## src/rtl/dmem_arbiter_if.sv

```systemverilog
// Bus bundle between the two requesters, the arbiter and data_memory.
//
// Handshake: a requester raises reqN with weN/addrN/wdataN and holds all of
// them stable until the cycle in which gntN=1; the access is performed in that
// cycle (a write commits at its closing edge). A read returns rdataN with a
// one-cycle rvalidN strobe in the following cycle. There is no backpressure
// on the return path.
interface dmem_arbiter_if #(
    parameter int ADDR_W    = 32,
    parameter int DATA_W    = 32,
    parameter int MAX_BURST = 4
);
    localparam int RUN_W = $clog2(MAX_BURST + 1);

    // Requester side
    logic              req0;
    logic              req1;
    logic              we0;
    logic              we1;
    logic [ADDR_W-1:0] addr0;
    logic [ADDR_W-1:0] addr1;
    logic [DATA_W-1:0] wdata0;
    logic [DATA_W-1:0] wdata1;
    logic              gnt0;
    logic              gnt1;
    logic [DATA_W-1:0] rdata0;
    logic [DATA_W-1:0] rdata1;
    logic              rvalid0;
    logic              rvalid1;

    // Memory side
    logic              mem_read;
    logic              mem_write;
    logic [ADDR_W-1:0] mem_addr;
    logic [DATA_W-1:0] mem_wdata;
    logic [DATA_W-1:0] mem_rdata;

    // Arbiter state, exported for observation
    logic              dbg_last;
    logic              dbg_busy_prev;
    logic [RUN_W-1:0]  dbg_run_len;

    modport slave (
        input  req0, req1, we0, we1, addr0, addr1, wdata0, wdata1, mem_rdata,
        output gnt0, gnt1, rdata0, rdata1, rvalid0, rvalid1,
        output mem_read, mem_write, mem_addr, mem_wdata,
        output dbg_last, dbg_busy_prev, dbg_run_len
    );

    modport master (
        output req0, req1, we0, we1, addr0, addr1, wdata0, wdata1, mem_rdata,
        input  gnt0, gnt1, rdata0, rdata1, rvalid0, rvalid1,
        input  mem_read, mem_write, mem_addr, mem_wdata,
        input  dbg_last, dbg_busy_prev, dbg_run_len
    );
endinterface

```

## src/rtl/dmem_arbiter.sv

```systemverilog
// Two-port round-robin arbiter in front of the single-ported data_memory.
// Zero-latency grant, bounded burst under contention, registered read return.
// The interface instance must use the same parameter values as this module.
module dmem_arbiter #(
    parameter int ADDR_W    = 32,
    parameter int DATA_W    = 32,
    parameter int MAX_BURST = 4
) (
    input  logic           clk,
    input  logic           rst,   // synchronous, active low
    dmem_arbiter_if.slave  bus
);
    localparam int RUN_W = $clog2(MAX_BURST + 1);
    localparam logic [RUN_W-1:0] RUN_MAX = RUN_W'(MAX_BURST);
    localparam logic [RUN_W-1:0] RUN_ONE = RUN_W'(1);

    // Arbitration state
    logic             r_last;
    logic             r_busy_prev;
    logic [RUN_W-1:0] r_run_len;

    logic             w_last_nxt;
    logic             w_busy_nxt;
    logic [RUN_W-1:0] w_run_nxt;

    // Grant and memory command
    logic              w_gnt0;
    logic              w_gnt1;
    logic              w_any_gnt;
    logic              w_gnt_port;
    logic              w_mem_read;
    logic              w_mem_write;
    logic [ADDR_W-1:0] w_mem_addr;
    logic [DATA_W-1:0] w_mem_wdata;

    // Read return
    logic              r_rvalid0;
    logic              r_rvalid1;
    logic [DATA_W-1:0] r_rdata0;
    logic [DATA_W-1:0] r_rdata1;

    assign w_any_gnt  = w_gnt0 | w_gnt1;
    assign w_gnt_port = w_gnt1;

    // State register: last winner, grant-last-cycle flag and run length
    always_ff @(posedge clk) begin
        if (!rst) begin
            r_last      <= 1'b1;
            r_busy_prev <= 1'b0;
            r_run_len   <= '0;
        end else begin
            r_last      <= w_last_nxt;
            r_busy_prev <= w_busy_nxt;
            r_run_len   <= w_run_nxt;
        end
    end

    // Next state: extend the run when the same port wins back to back
    always_comb begin
        w_last_nxt = r_last;
        w_busy_nxt = 1'b0;
        w_run_nxt  = '0;
        if (w_any_gnt) begin
            w_busy_nxt = 1'b1;
            w_last_nxt = w_gnt_port;
            if ((w_gnt_port == r_last) && r_busy_prev) begin
                w_run_nxt = (r_run_len >= RUN_MAX) ? r_run_len : r_run_len + RUN_ONE;
            end else begin
                w_run_nxt = RUN_ONE;
            end
        end
    end

    // Grant select: a lone requester always wins; a tie stays with the
    // current owner only while its run is below the burst limit
    always_comb begin
        w_gnt0 = 1'b0;
        w_gnt1 = 1'b0;
        if (rst) begin
            if (bus.req0 && !bus.req1) begin
                w_gnt0 = 1'b1;
            end else if (!bus.req0 && bus.req1) begin
                w_gnt1 = 1'b1;
            end else if (bus.req0 && bus.req1) begin
                if (r_busy_prev && (r_run_len < RUN_MAX)) begin
                    w_gnt0 = ~r_last;
                    w_gnt1 = r_last;
                end else begin
                    w_gnt0 = r_last;
                    w_gnt1 = ~r_last;
                end
            end
        end
    end

    // Memory forwarding: the granted command goes out, otherwise all zero
    always_comb begin
        w_mem_read  = 1'b0;
        w_mem_write = 1'b0;
        w_mem_addr  = '0;
        w_mem_wdata = '0;
        if (w_gnt0) begin
            w_mem_read  = ~bus.we0;
            w_mem_write = bus.we0;
            w_mem_addr  = bus.addr0;
            w_mem_wdata = bus.wdata0;
        end else if (w_gnt1) begin
            w_mem_read  = ~bus.we1;
            w_mem_write = bus.we1;
            w_mem_addr  = bus.addr1;
            w_mem_wdata = bus.wdata1;
        end
    end

    // Read return: capture memory data on a granted read, strobe one cycle
    always_ff @(posedge clk) begin
        if (!rst) begin
            r_rvalid0 <= 1'b0;
            r_rvalid1 <= 1'b0;
            r_rdata0  <= '0;
            r_rdata1  <= '0;
        end else begin
            r_rvalid0 <= w_gnt0 & ~bus.we0;
            r_rvalid1 <= w_gnt1 & ~bus.we1;
            if (w_gnt0 && !bus.we0) begin
                r_rdata0 <= bus.mem_rdata;
            end
            if (w_gnt1 && !bus.we1) begin
                r_rdata1 <= bus.mem_rdata;
            end
        end
    end

    assign bus.gnt0          = w_gnt0;
    assign bus.gnt1          = w_gnt1;
    assign bus.mem_read      = w_mem_read;
    assign bus.mem_write     = w_mem_write;
    assign bus.mem_addr      = w_mem_addr;
    assign bus.mem_wdata     = w_mem_wdata;
    assign bus.rvalid0       = r_rvalid0;
    assign bus.rvalid1       = r_rvalid1;
    assign bus.rdata0        = r_rdata0;
    assign bus.rdata1        = r_rdata1;
    assign bus.dbg_last      = r_last;
    assign bus.dbg_busy_prev = r_busy_prev;
    assign bus.dbg_run_len   = r_run_len;
endmodule

```

## src/flat_wrapper.sv

```systemverilog
// flat-port wrapper written by rule: the top's interface ports become plain ports
module dmem_arbiter_flat 
#(
    parameter int ADDR_W    = 32,
    parameter int DATA_W    = 32,
    parameter int MAX_BURST = 4
)
  (clk, rst, bus_req0, bus_req1, bus_we0, bus_we1, bus_addr0, bus_addr1, bus_wdata0, bus_wdata1, bus_mem_rdata, bus_gnt0, bus_gnt1, bus_rdata0, bus_rdata1, bus_rvalid0, bus_rvalid1, bus_mem_read, bus_mem_write, bus_mem_addr, bus_mem_wdata, bus_dbg_last, bus_dbg_busy_prev, bus_dbg_run_len);
  dmem_arbiter_if #(.ADDR_W(ADDR_W), .DATA_W(DATA_W), .MAX_BURST(MAX_BURST)) bus_i ();
  input  logic clk;
  input  logic rst;
  input wire logic [$bits(bus_i.req0)-1:0] bus_req0;
  input wire logic [$bits(bus_i.req1)-1:0] bus_req1;
  input wire logic [$bits(bus_i.we0)-1:0] bus_we0;
  input wire logic [$bits(bus_i.we1)-1:0] bus_we1;
  input wire logic [$bits(bus_i.addr0)-1:0] bus_addr0;
  input wire logic [$bits(bus_i.addr1)-1:0] bus_addr1;
  input wire logic [$bits(bus_i.wdata0)-1:0] bus_wdata0;
  input wire logic [$bits(bus_i.wdata1)-1:0] bus_wdata1;
  input wire logic [$bits(bus_i.mem_rdata)-1:0] bus_mem_rdata;
  output wire logic [$bits(bus_i.gnt0)-1:0] bus_gnt0;
  output wire logic [$bits(bus_i.gnt1)-1:0] bus_gnt1;
  output wire logic [$bits(bus_i.rdata0)-1:0] bus_rdata0;
  output wire logic [$bits(bus_i.rdata1)-1:0] bus_rdata1;
  output wire logic [$bits(bus_i.rvalid0)-1:0] bus_rvalid0;
  output wire logic [$bits(bus_i.rvalid1)-1:0] bus_rvalid1;
  output wire logic [$bits(bus_i.mem_read)-1:0] bus_mem_read;
  output wire logic [$bits(bus_i.mem_write)-1:0] bus_mem_write;
  output wire logic [$bits(bus_i.mem_addr)-1:0] bus_mem_addr;
  output wire logic [$bits(bus_i.mem_wdata)-1:0] bus_mem_wdata;
  output wire logic [$bits(bus_i.dbg_last)-1:0] bus_dbg_last;
  output wire logic [$bits(bus_i.dbg_busy_prev)-1:0] bus_dbg_busy_prev;
  output wire logic [$bits(bus_i.dbg_run_len)-1:0] bus_dbg_run_len;
  assign bus_i.req0 = bus_req0;
  assign bus_i.req1 = bus_req1;
  assign bus_i.we0 = bus_we0;
  assign bus_i.we1 = bus_we1;
  assign bus_i.addr0 = bus_addr0;
  assign bus_i.addr1 = bus_addr1;
  assign bus_i.wdata0 = bus_wdata0;
  assign bus_i.wdata1 = bus_wdata1;
  assign bus_i.mem_rdata = bus_mem_rdata;
  assign bus_gnt0 = bus_i.gnt0;
  assign bus_gnt1 = bus_i.gnt1;
  assign bus_rdata0 = bus_i.rdata0;
  assign bus_rdata1 = bus_i.rdata1;
  assign bus_rvalid0 = bus_i.rvalid0;
  assign bus_rvalid1 = bus_i.rvalid1;
  assign bus_mem_read = bus_i.mem_read;
  assign bus_mem_write = bus_i.mem_write;
  assign bus_mem_addr = bus_i.mem_addr;
  assign bus_mem_wdata = bus_i.mem_wdata;
  assign bus_dbg_last = bus_i.dbg_last;
  assign bus_dbg_busy_prev = bus_i.dbg_busy_prev;
  assign bus_dbg_run_len = bus_i.dbg_run_len;
  dmem_arbiter #(.ADDR_W(ADDR_W), .DATA_W(DATA_W), .MAX_BURST(MAX_BURST)) u_core (.clk(clk), .rst(rst), .bus(bus_i));
endmodule
```

## config.mk

```make
export PLATFORM = asap7
export DESIGN_NAME = dmem_arbiter_flat
export DESIGN_NICKNAME = d
export VERILOG_FILES = /design/src/rtl/dmem_arbiter_if.sv /design/src/rtl/dmem_arbiter.sv /design/src/flat_wrapper.sv
export SDC_FILE = /design/constraint.sdc
export NUM_CORES = 1
export LEC_CHECK = 0
export BUFFER_PORTS_ARGS = -buffer_cell BUFx2_ASAP7_75t_R
export CAP_MARGIN = 20
export CORE_MARGIN = 1.2
export CORE_UTILIZATION = 47
export CORNER = BC
export CTS_CLUSTER_DIAMETER = 50
export DETAILED_ROUTE_END_ITERATION = 16
export MAX_ROUTING_LAYER = M5
export PLACE_DENSITY = 0.88
export SYNTH_ARGS = -nofsm -noshare
export SYNTH_HDL_FRONTEND = slang
export SYNTH_SLANG_ARGS = --single-unit
```

## constraint.sdc

```tcl
# times in ps, capacitances in fF
create_clock -name clk -period 390 [get_ports clk]
set_input_delay 0 -clock clk [delete_from_list [all_inputs] [get_ports clk]]
set_output_delay 0 -clock clk [all_outputs]
set_load 2 [all_outputs]
```

* Word level (Yosys, flattened, before mapping)
Cells that the tools add are included.
** Operators by class
- Add/subtract/negate cells :: 1
- Magnitude comparators :: 2
- Eq/ne operators :: 2
- Muxes and demuxes :: 21
- Bitwise logic cells :: 6
- Reductions and logical operators :: 13
** Operators by type and width (count)
- two-way mux 32 bit :: 4
- two-way mux 1 bit :: 17
- logical AND 1 bit :: 7
- logical NOT 1 bit :: 4
- adder 3 x 1 -> 3 bit (second input constant) :: 1
- greater-or-equal comparator 3 bit (second input constant) :: 1
- less-than comparator 3 bit (second input constant) :: 1
- NOT 1 bit :: 3
- AND reduction 3 bit :: 1
- bitwise AND 1 bit :: 2
- != test 2 bit (second input constant) :: 1
- AND reduction 2 bit :: 1
- == test 1 bit :: 1
- bitwise OR 1 bit :: 1
** Word-level totals
- Register bits :: 71
- Bits of input ports :: 166
- Output and inout port bits :: 139
- Word-level logic and storage cells :: 53

* Depth between registers and ports, before layout
Gate-level depths: netlist of the first run.
- Depth in word-level cells :: 10
- Mapped depth :: 7
- Mapped depth without buffers :: 4

* Least setup slack after synthesis of the first run
Ideal clock, no wire load.
- Path type :: register to register
- Start point :: register u_core.r_last, in the netlist u_core.bus.dbg_last
- End point :: register u_core.r_rdata1[22], in the netlist u_core.bus.rdata1[22]
- Setup time :: 10.1 ps
- Arrival time :: 173.5 ps
- Data required time :: 379.9 ps
- Slack :: 206.4 ps
- Cell stages (with the launch flop) :: 7
- Buffers on the path :: 2
- Clock period less this slack :: 183.6 ps
- Path through :: DFFHQNx1 > INVx4 > OA211x2 > BUFx6f > BUFx6f > OR4x1 > OA211x2
** On the way
- Longest elaborated chain between the ends :: 7
** Ends and longest elaborated chain
- from (decl) :: line dmem_arbiter.sv:18 : logic r_last;
- from (signal assigned) :: line dmem_arbiter.sv:52 : r_last <= w_last_nxt;
- NOT 1 bit :: line dmem_arbiter.sv:90 : w_gnt1 = ~r_last;
- two-way mux 1 bit * :: line dmem_arbiter.sv:85 : if (r_busy_prev && (r_run_len < RUN_MAX)) begin
- two-way mux 1 bit * :: line dmem_arbiter.sv:84 : end else if (bus.req0 && bus.req1) begin
- two-way mux 1 bit * :: line dmem_arbiter.sv:82 : end else if (!bus.req0 && bus.req1) begin
- two-way mux 1 bit * :: line dmem_arbiter.sv:80 : if (bus.req0 && !bus.req1) begin
- two-way mux 1 bit * :: line dmem_arbiter.sv:79 : if (rst) begin
- logical AND 1 bit * :: line dmem_arbiter.sv:128 : if (w_gnt1 && !bus.we1) begin
- to (signal assigned) :: line dmem_arbiter.sv:129 : r_rdata1 <= bus.mem_rdata;
- to (decl) :: line dmem_arbiter.sv:40 : logic [DATA_W-1:0] r_rdata1;
Every way passes the cells marked *; elsewhere a longest branch is shown, timed or not.
A chain may end at the register's enable or synchronous reset.

* Final worst setup path of the first run
- Start point :: register u_core.r_last, in the netlist u_core.bus.dbg_last
- End point :: output port bus_mem_wdata[5]
** On the way
- Longest elaborated chain between the ends :: 8
- Elaborated cells between the ends (all ways) :: 13
- Classes of those cells :: 12 x mux; 1 x bitwise
** Ends and longest elaborated chain
- NOT 1 bit :: line dmem_arbiter.sv:86, dmem_arbiter.sv:90
- two-way mux 1 bit :: line dmem_arbiter.sv:85
- two-way mux 1 bit :: line dmem_arbiter.sv:84
- two-way mux 1 bit :: line dmem_arbiter.sv:82
- two-way mux 1 bit :: line dmem_arbiter.sv:80
- two-way mux 1 bit :: line dmem_arbiter.sv:79
- two-way mux 32 bit :: line dmem_arbiter.sv:107 : end else if (w_gnt1) begin
- two-way mux 32 bit * :: line dmem_arbiter.sv:102 : if (w_gnt0) begin
- to (decl) :: line flat_wrapper.sv:30 : output wire logic [$bits(bus_i.mem_wdata)-1:0] bus_mem_wdata;
Marked as above.

==> results of run 1 <==
through the flow:
step	hold slack (ps)	setup WS, ps
global placement	23.55	105.7
detailed placement	24.35	99.30
global route	0.2625	36.74
floorplan	0.8529	206.4
finish	0.5848	44.48
CTS	0.1998	59.17
cell families after synthesis:
group / after synthesis / share of synthesized area (%)
AO/OA/AOI/OAI: 140 / 31.75
flip-flops: 71 / 37.51
AND/OR/NAND/NOR: 82 / 16.03
buffers and inverters: 124 / 14.42
XOR/XNOR: 1 / 0.2905
Yosys cell counts (all sizes together):
| cell type | number |
|---|---|
| AND3 | 1 |
| AND4 | 2 |
| AO21 | 2 |
| AO22 | 65 |
| AOI21 | 1 |
| BUF | 49 |
| DFFHQN | 71 |
| INV | 75 |
| NAND2 | 4 |
| NOR2 | 1 |
| NOR3 | 4 |
| OA21 | 2 |
| OA211 | 69 |
| OAI21 | 1 |
| OR2 | 3 |
| OR3 | 2 |
| OR4 | 64 |
| OR5 | 1 |
| XOR2 | 1 |
path summary, 6_finish.rpt:
check	end	from	slack, ps	depth (start not counted)
worst min-delay path	u_core.bus.rdata1[18]	bus_mem_rdata[18]	0.6	4
worst min register to register	u_core.bus.rdata0[1]	u_core.bus.rdata0[1]	51	3
worst max register to register	u_core.bus.rdata0[0]	u_core.bus.dbg_last	88	4
worst max-delay path	bus_mem_wdata[5]	u_core.bus.dbg_last	44	5
layout make-up:
| type | instances | area share [%] |
|---|---|---|
| sequential | 71 | 25.88 |
| clock buffer | 11 | 1.586 |
| timing repair buffer | 349 | 31.86 |
| clock inverter | 4 | 0.4375 |
| multi-input combinational | 223 | 33.18 |
| inverter | 75 | 4.211 |
| tap | 78 | 2.844 |
where the power goes:
part	leakage, nW	internal [mW]	total (mW)	switching (mW)
registers	11.6	0.292	0.297	0.00507
logic	35.5	0.102	0.192	0.0902
clock network	1.26	0.0853	0.191	0.106
total	48.3	0.480	0.681	0.201
worst max-delay path: stages (launching register included):
cell	delay (ps)
DFFHQNx1	56
INVx4	12
AND4x1	62
NOR3x2	78
AO22x1	48
BUFx2	18
per-layer routing:
| metal | vias up | wire, um | global-route usage, % |
|---|---|---|---|
| M6 | 0 | 0 | - |
| M7 | - | 0 | - |
| M3 | 674 | 879 | 24.34 |
| M4 | 200 | 322 | 6.576 |
| M5 | 0 | 259 | 9.814 |
| M2 | 2929 | 697 | 28.98 |
| M1 | 2167 | - | - |
registers in the layout, indices dropped and copies added, names as in the netlist:
signal                    flops
u_core.bus.rdata0            32
u_core.bus.dbg_last           1
u_core.bus.dbg_run_len        3
u_core.bus.rvalid0            1
u_core.bus.dbg_busy_prev      1
u_core.bus.rvalid1            1
u_core.bus.rdata1            32
==> impl_metrics.env, run 1 <==
export IMPL_yosysWarnings=1
export IMPL_postCtsSetupBuffers=0
export IMPL_vdd_drop_max_mv=4.734
export IMPL_fin_nets=895
export IMPL_wire_per_inst_um=2.661
export IMPL_critPathRequiredTime_ps=390
export IMPL_first_global_vias=5473
export IMPL_slew_headroom_pct=39.58
export IMPL_stdcell_count=811
export IMPL_cts_reportedPaths_clkPinSlew_ps=20
export IMPL_grt_pass1_wl_um=3128
export IMPL_fin_area_um2=79.99
export IMPL_regArea_um2=20.70
export IMPL_hold_viol=0
export IMPL_placedCellCount=754
export IMPL_tightest_slew_ps=193.3
export IMPL_gp_congestion=0.6122
export IMPL_slew_viol_final=0
export IMPL_crit_type="reg2out"
export IMPL_die_area_um2=175.2
export IMPL_initial_core_util_pct=48.78
export IMPL_yosys_area_top_type="DFFHQNx1"
export IMPL_fmax_ghz=2.894
export IMPL_syn_nets=584
export IMPL_post_dp_cell_area_um2=75.31
export IMPL_syn_area_um2=55.20
export IMPL_fin_util_pct=70.69
export IMPL_final_min_clock_period_ps=345.5
export IMPL_multi_input_area_um2=26.54
export IMPL_setup_violations=0
export IMPL_finalCritPeriodShare_pct=88.60
export IMPL_p_total_mw=0.6807
export IMPL_pin_count=305
export IMPL_die_width_um=13.24
export IMPL_cp_max_fo=66
export IMPL_clock_sinks=71
export IMPL_critPathCaptureType="output pin"
export IMPL_grt_max_degree=69
export IMPL_antennaDiodeCount=0
export IMPL_final_common_cell="BUFx2"
export IMPL_core_area_um2=113.2
export IMPL_synthTopCellsByArea="DFFHQNx1, OA211x2, OR4x1"
export IMPL_synth_top_area_share_pct=37.51
export IMPL_power_density_nw_per_um2=8510
export IMPL_io_buffers=304
export IMPL_startpoint_type="register"
export IMPL_syn_to_final_growth_pct=44.90
export IMPL_layout_common_cells="BUFx2, INVx1, DFFHQNx1"
export IMPL_routed_wl_um=2158
export IMPL_die_y_um=13.24
export IMPL_ys_types=26
export IMPL_cts_tree="done"
export IMPL_layout_drive_gt1_share_pct=63.85
export IMPL_fill_cells=544
export IMPL_arrival_ps=346
export IMPL_ys_seq_area_share_pct=37.51
export IMPL_post_route_drc_count=0
export IMPL_clk_latency_ps=47
export IMPL_rsz0062_at_grt="false"
export IMPL_vias_per_cell=7.361
export IMPL_cts_root_buffer="BUFx4"
export IMPL_status="finished, final reports clean"
export IMPL_clk_path_buf_depth=2
export IMPL_num_rows=39
export IMPL_skew_ps=3.165
export IMPL_maxCapViolations=0
export IMPL_grt_overflow=0
export IMPL_total_leakage_power_nw=48.29
export IMPL_hp_class="in2reg"
export IMPL_via_count=5970
export IMPL_cts_max_level=3
export IMPL_ant_nets=0
export IMPL_grt_usage_pct=18.22
export IMPL_dr_pass1_iters=4
export IMPL_numCtsBuffers=9
export IMPL_syn_inst=418
export IMPL_synth_area_per_cell_um2=0.1321
export IMPL_setup_tns_ps=0
export IMPL_drt_iter0_markers=201
export IMPL_synth_seq_cells=71
export IMPL_cts_resized=0
export IMPL_cts_hold_buf=40
export IMPL_hpwl_um=1657
Power figures use the tool's default switching activity.
==> run 2, diff against run 1 <==
--- a/config.mk
+++ b/config.mk
@@ -8,12 +8,14 @@
 export BUFFER_PORTS_ARGS = -buffer_cell BUFx2_ASAP7_75t_R
 export CAP_MARGIN = 20
 export CORE_MARGIN = 1.2
-export CORE_UTILIZATION = 47
+export CORE_UTILIZATION = 44
 export CORNER = BC
 export CTS_CLUSTER_DIAMETER = 50
 export DETAILED_ROUTE_END_ITERATION = 16
 export MAX_ROUTING_LAYER = M5
-export PLACE_DENSITY = 0.88
+export PLACE_DENSITY = 0.83
+export RECOVER_POWER = 50
+export SETUP_SLACK_MARGIN = 50.0
 export SYNTH_ARGS = -nofsm -noshare
 export SYNTH_HDL_FRONTEND = slang
 export SYNTH_SLANG_ARGS = --single-unit
==> constraint.sdc (replaced) <==
# times in ps, capacitances in fF
create_clock -name clk -period 320 [get_ports clk]
set_input_delay 0 -clock clk [delete_from_list [all_inputs] [get_ports clk]]
set_output_delay 0 -clock clk [all_outputs]
set_load 2 [all_outputs]
==> run 2 against run 1 <==
Net effect:
- sequential power grew 22%
- critical endpoint is now bus_mem_read
- flip-flop and latch count is the same
- clock-buffer cell count grew 2
- sequential share of layout area shrank 0.77 points
- largest cell class unchanged
==> impl_metrics.env, run 2 (synthesis gave the netlist of run 1 again) <==
export IMPL_layout_drive_gt1_share_pct=64.41
export IMPL_wl_m2_um=675
export IMPL_wl_m4_um=381
export IMPL_critPathCaptureType="output pin"
export IMPL_wire_per_inst_um=2.624
export IMPL_hold_viol=0
export IMPL_critical_path_max_stage_delay_ps=55
export IMPL_drt_iter0_markers=198
export IMPL_skew_ps=2.722
export IMPL_path_buf_inv=2
export IMPL_setup_ws_ps=34.65
export IMPL_cts_root_buffer="BUFx4"
export IMPL_cpLargestDelayFamily="simple AND/OR/NAND/NOR gates"
export IMPL_p_total_mw=0.8576
export IMPL_die_y_um=13.60
export IMPL_critPathRequiredTime_ps=320
export IMPL_fill_cells=570
export IMPL_intPower_mw=0.6105
export IMPL_vias_per_cell=7.351
export IMPL_hpwl_um=1658
export IMPL_numCtsBuffers=9
export IMPL_antennaDiodeCount=0
export IMPL_clk_path_buf_depth=2
export IMPL_core_area_um2=120.1
export IMPL_setup_violations=0
export IMPL_slew_viol_final=0
export IMPL_clk_latency_ps=47
export IMPL_tightest_slew_ps=118.0
export IMPL_die_area_um2=185.0
export IMPL_ant_nets=0
export IMPL_routed_wl_um=2186
export IMPL_setup_tns_ps=0
export IMPL_slew_headroom_pct=63.12
export IMPL_p_clk_share_pct=29.8
export IMPL_rsz0062_at_grt="false"
export IMPL_layout_common_cells="BUFx2, INVx1, DFFHQNx1"
export IMPL_cp_max_fo=18
export IMPL_power_density_nw_per_um2=10400
export IMPL_hold_ws_ps=0.4834
export IMPL_pwr_share_seq_pct=42.3
export IMPL_initial_core_util_pct=45.95
export IMPL_maxCapViolations=0
export IMPL_final_min_clock_period_ps=285.4
export IMPL_switching_power_mw=0.2471
export IMPL_syn_to_final_growth_pct=49.34
export IMPL_clock_sinks=71
export IMPL_grt_pass1_wl_um=3060
export IMPL_gp_congestion=0.6852
export IMPL_io_buffers=304
export IMPL_switching_share_pct=28.81
export IMPL_final_common_cell="BUFx2"
export IMPL_vdd_drop_max_mv=4.464
export IMPL_via_count=6123
export IMPL_crit_type="reg2out"
export IMPL_post_route_drc_count=0
export IMPL_cts_max_level=3
export IMPL_fmax_ghz=3.504
export IMPL_die_width_um=13.60
export IMPL_cts_tree="done"
export IMPL_hp_class="in2reg"
export IMPL_num_rows=40
export IMPL_first_global_vias=5520
export IMPL_dr_pass1_iters=4
export IMPL_pin_count=305
export IMPL_arrival_ps=285
export IMPL_fin_nets=914
export IMPL_wl_m3_um=866
export IMPL_startpoint_type="register"
export IMPL_dp_slack_ps=72.62
export IMPL_finalCritPeriodShare_pct=89.17
export IMPL_grt_overflow=0
export IMPL_cts_reportedPaths_clkPinSlew_ps=20
export IMPL_slowest_stage="NOR3x1"
export IMPL_total_leakage_power_nw=49.98
export IMPL_status="finished, final reports clean"
export IMPL_p_comb_share_pct=28.0
export IMPL_grt_usage_pct=17.40
export IMPL_grt_max_degree=66
export IMPL_crit_chain="INVx1 -> OA211x2 -> NOR3x1 -> OR2x2 -> BUFx2"
-- run 2: cell count changes in the layout (fill, tap and decap cells not counted), moves of 2 or more --
cell / previous run / this run
INVx1: 72 / 74
BUFx3: 3 / 8
BUFx2: 346 / 355
NOR3x1: 1 / 3
INVx3: 3 / 1
NOR3x2: 3 / 5
-- run 2: what timing repair did --
item	4_1_cts	5_1_grt
gates resized for setup	1	10
hold buffers	41	7
pin swaps	2	2
gates cloned	2	3
setup buffers	1	1
endpoints found under the setup margin	67	66
endpoints found under the hold margin	68	7
-- run 2: worst reg2reg max path, delay by kind of cell (launching register included) --
kind            cells  stage delay, ps
flops               1              53
compound gates      2              71
buf+inv             2              75
simple gates        1              78
-- run 2: layout make-up --
| class | count | area [um2] | share of cell area (%) |
|---|---|---|---|
| Clock inverter | 3 | 0.2770 | 0.3360 |
| Sequential cell | 71 | 20.70 | 25.11 |
| Multi-Input combinational cell | 228 | 27.57 | 33.45 |
| Tap cell | 80 | 2.333 | 2.830 |
| Clock buffer | 13 | 1.575 | 1.910 |
| Inverter | 75 | 3.324 | 4.033 |
| Timing Repair Buffer | 363 | 26.65 | 32.33 |
-- run 2: path summary, 6_finish.rpt --
path	depth (start not counted)	slack [ps]	end	startpoint
min reg2reg	2	52	u_core.bus.rdata0[13]	u_core.bus.rdata0[13]
max	5	35	bus_mem_read	u_core.bus.dbg_run_len[2]
min	4	0.5	u_core.bus.rdata0[3]	bus_mem_rdata[3]
max reg2reg	5	41	u_core.bus.rdata1[10]	u_core.bus.dbg_run_len[2]
-- run 2: metal layers --
layer	up-vias	track usage, %	part of all wire [%]
M7	-	-	0
M6	0	-	0
M4	186	6.952	17
M1	2215	-	-
M2	3006	27.77	31
M5	0	8.836	12
M3	716	23.01	40
-- run 2: power by group through the flow --
stage	Combinational (mW)	Sequential (mW)	Clock, mW
after floorplan	0.128	0.374	0
after global placement	0.219	0.375	0
after detailed placement	0.221	0.375	0
after CTS	0.235	0.363	0.254
after global routing	0.249	0.363	0.264
final	0.240	0.363	0.255
-- run 2: per-stage QoR --
stage               util [%]  cell area, um2  std cells
CTS                    67.65           81.27        822
finish                 68.62           82.44        833
floorplan                  -           55.20        418
global placement       63.17           75.89        762
detailed placement     63.17           75.89        762
global route           68.62           82.44        833
==> run 3, diff against run 2 <==
--- a/config.mk
+++ b/config.mk
@@ -15,7 +15,7 @@
 export MAX_ROUTING_LAYER = M5
 export PLACE_DENSITY = 0.83
 export RECOVER_POWER = 50
-export SETUP_SLACK_MARGIN = 50.0
+export SETUP_SLACK_MARGIN = 5.0
 export SYNTH_ARGS = -nofsm -noshare
 export SYNTH_HDL_FRONTEND = slang
 export SYNTH_SLANG_ARGS = --single-unit
==> run 3 against run 2 <==
Net effect:
- setup slack worse by 19 ps
- die area unchanged
- power is 0.60% lower
- flip-flop and latch count unchanged
- combinational power down 2%
- clock-buffer cell count did not move
- largest cell class unchanged
- hold slack better by 0.42 ps
- non-clock buffer count decreased by 3
- sequential power barely moved
- first-iteration DRC count rose by 4.0%
- cell count is 0.84% lower
- global-route usage shrank 0.42 points
==> impl_metrics.env, run 3 (synthesis gave the netlist of run 1 again) <==
export IMPL_crit_type="reg2out"
export IMPL_intPower_mw=0.6091
export IMPL_p_comb_share_pct=27.7
export IMPL_routed_wl_um=2140
export IMPL_final_common_cell="BUFx2"
export IMPL_cts_reportedPaths_clkPinSlew_ps=19
export IMPL_p_clk_share_pct=29.8
export IMPL_slew_headroom_pct=55.19
export IMPL_numCtsBuffers=9
export IMPL_ant_nets=0
export IMPL_drt_iter0_markers=206
export IMPL_final_min_clock_period_ps=304.8
export IMPL_postCtsSetupBuffers=0
export IMPL_clk_path_buf_depth=2
export IMPL_wl_m3_um=854
export IMPL_hold_viol=0
export IMPL_grt_overflow=0
export IMPL_worstHoldStart="bus_mem_rdata[2]"
export IMPL_wl_m2_um=675
export IMPL_pin_count=305
export IMPL_num_rows=40
export IMPL_fill_cells=573
export IMPL_cp_max_fo=35
export IMPL_critical_path_max_stage_delay_ps=55
export IMPL_switching_power_mw=0.2434
export IMPL_dr_pass1_iters=4
export IMPL_startpoint_type="register"
export IMPL_die_y_um=13.60
export IMPL_fmax_ghz=3.281
export IMPL_slowest_stage="NOR3x2"
export IMPL_core_area_um2=120.1
export IMPL_slew_viol_final=0
export IMPL_die_area_um2=185.0
export IMPL_die_width_um=13.60
export IMPL_gp_congestion=0.6852
export IMPL_post_dp_cell_area_um2=75.89
export IMPL_arrival_ps=305
export IMPL_antennaDiodeCount=0
export IMPL_vias_per_cell=7.293
export IMPL_wire_per_inst_um=2.591
export IMPL_r2r_start="u_core.bus.dbg_busy_prev"
export IMPL_setup_tns_ps=0
export IMPL_cts_tree="done"
export IMPL_grt_max_degree=67
export IMPL_layout_drive_gt1_share_pct=64.08
export IMPL_setup_violations=0
export IMPL_pwr_share_seq_pct=42.5
export IMPL_cts_max_level=3
export IMPL_grt_usage_pct=16.99
export IMPL_fin_nets=907
export IMPL_first_global_vias=5502
export IMPL_status="finished, final reports clean"
export IMPL_layout_common_cells="BUFx2, INVx1, DFFHQNx1"
export IMPL_via_count=6024
export IMPL_hpwl_um=1658
export IMPL_rsz0062_at_grt="false"
export IMPL_io_buffers=304
export IMPL_fin_area_um2=81.17
export IMPL_grt_pass1_wl_um=3006
export IMPL_power_density_nw_per_um2=10500
export IMPL_maxCapViolations=0
export IMPL_switching_share_pct=28.55
export IMPL_critPathRequiredTime_ps=320
export IMPL_clk_latency_ps=46
export IMPL_hp_class="in2reg"
export IMPL_critPathCaptureType="output pin"
export IMPL_crit_chain="INVx1 -> AND4x1 -> BUFx3 -> NOR3x2 -> OR2x2 -> BUFx2"
export IMPL_vdd_drop_max_mv=4.444
export IMPL_post_route_drc_count=0
export IMPL_finalCritPeriodShare_pct=95.24
export IMPL_total_leakage_power_nw=49.22
export IMPL_tightest_slew_ps=143.4
export IMPL_skew_ps=2.470
export IMPL_cts_root_buffer="BUFx4"
export IMPL_startpoint="u_core.bus.dbg_busy_prev"
export IMPL_clock_sinks=71
export IMPL_wl_m4_um=350
export IMPL_syn_to_final_growth_pct=47.04
export IMPL_initial_core_util_pct=45.95
[run 3: final cells by class]
cell class	instances	area, um2	share of cell area, %
tap	80	2.333	2.874
clock inverter	3	0.2770	0.3413
clock buffer	13	1.575	1.940
inverter	75	3.353	4.131
timing repair buffer	360	26.36	32.48
multi-input combinational	224	26.56	32.73
sequential	71	20.70	25.51
[run 3: final timing paths]
path / endpoint / slack [ps] / depth (start not counted)
max: bus_mem_read / 15 / 6
min: u_core.bus.rdata0[2] / 0.9 / 4
min reg2reg: u_core.bus.rdata0[13] / 52 / 2
max reg2reg: u_core.bus.rdata1[1] / 67 / 5
[run 3: power by group through the flow]
stage / logic, mW / clock network [mW] / registers (mW)
finish: 0.236 / 0.254 / 0.362
global route: 0.245 / 0.264 / 0.363
detailed placement: 0.221 / 0 / 0.375
floorplan: 0.128 / 0 / 0.374
global placement: 0.219 / 0 / 0.375
CTS: 0.233 / 0.254 / 0.363
[run 3: worst max-delay path: cells and delay by family (launching register included)]
family	cells	cell delay, ps
and+or+nand+nor	3	118
DFF	1	43
buffers and inverters	3	72
[run 3: metal layers]
metal	vias up	track usage, %	part of all wire [%]
M5	0	8.836	12
M7	-	-	0
M6	0	-	0
M2	3007	26.45	32
M3	648	22.69	40
M4	173	6.996	16
M1	2196	-	-
[run 3: stage by stage]
stage	instances	util (%)	hold slack (ps)	worst slack (ps)	power, mW
2_1_floorplan	418	-	0.8529	136.4	0.5020
3_3_place_gp	762	63.17	20.99	78.62	0.5938
3_5_place_dp	762	63.17	21.65	72.62	0.5955
4_1_cts	819	67.20	0.02670	22.04	0.8493
5_1_grt	826	67.56	-0.03858	7.103	0.8712
6_report	826	67.56	0.9021	15.23	0.8525
[run 3: timing repair]
item | 4_1_cts | 5_1_grt
endpoints found under the hold margin | 68 | 6
setup endpoints to repair | 0 | 19
hold buffers | 41 | 6
resized for setup | 0 | 0
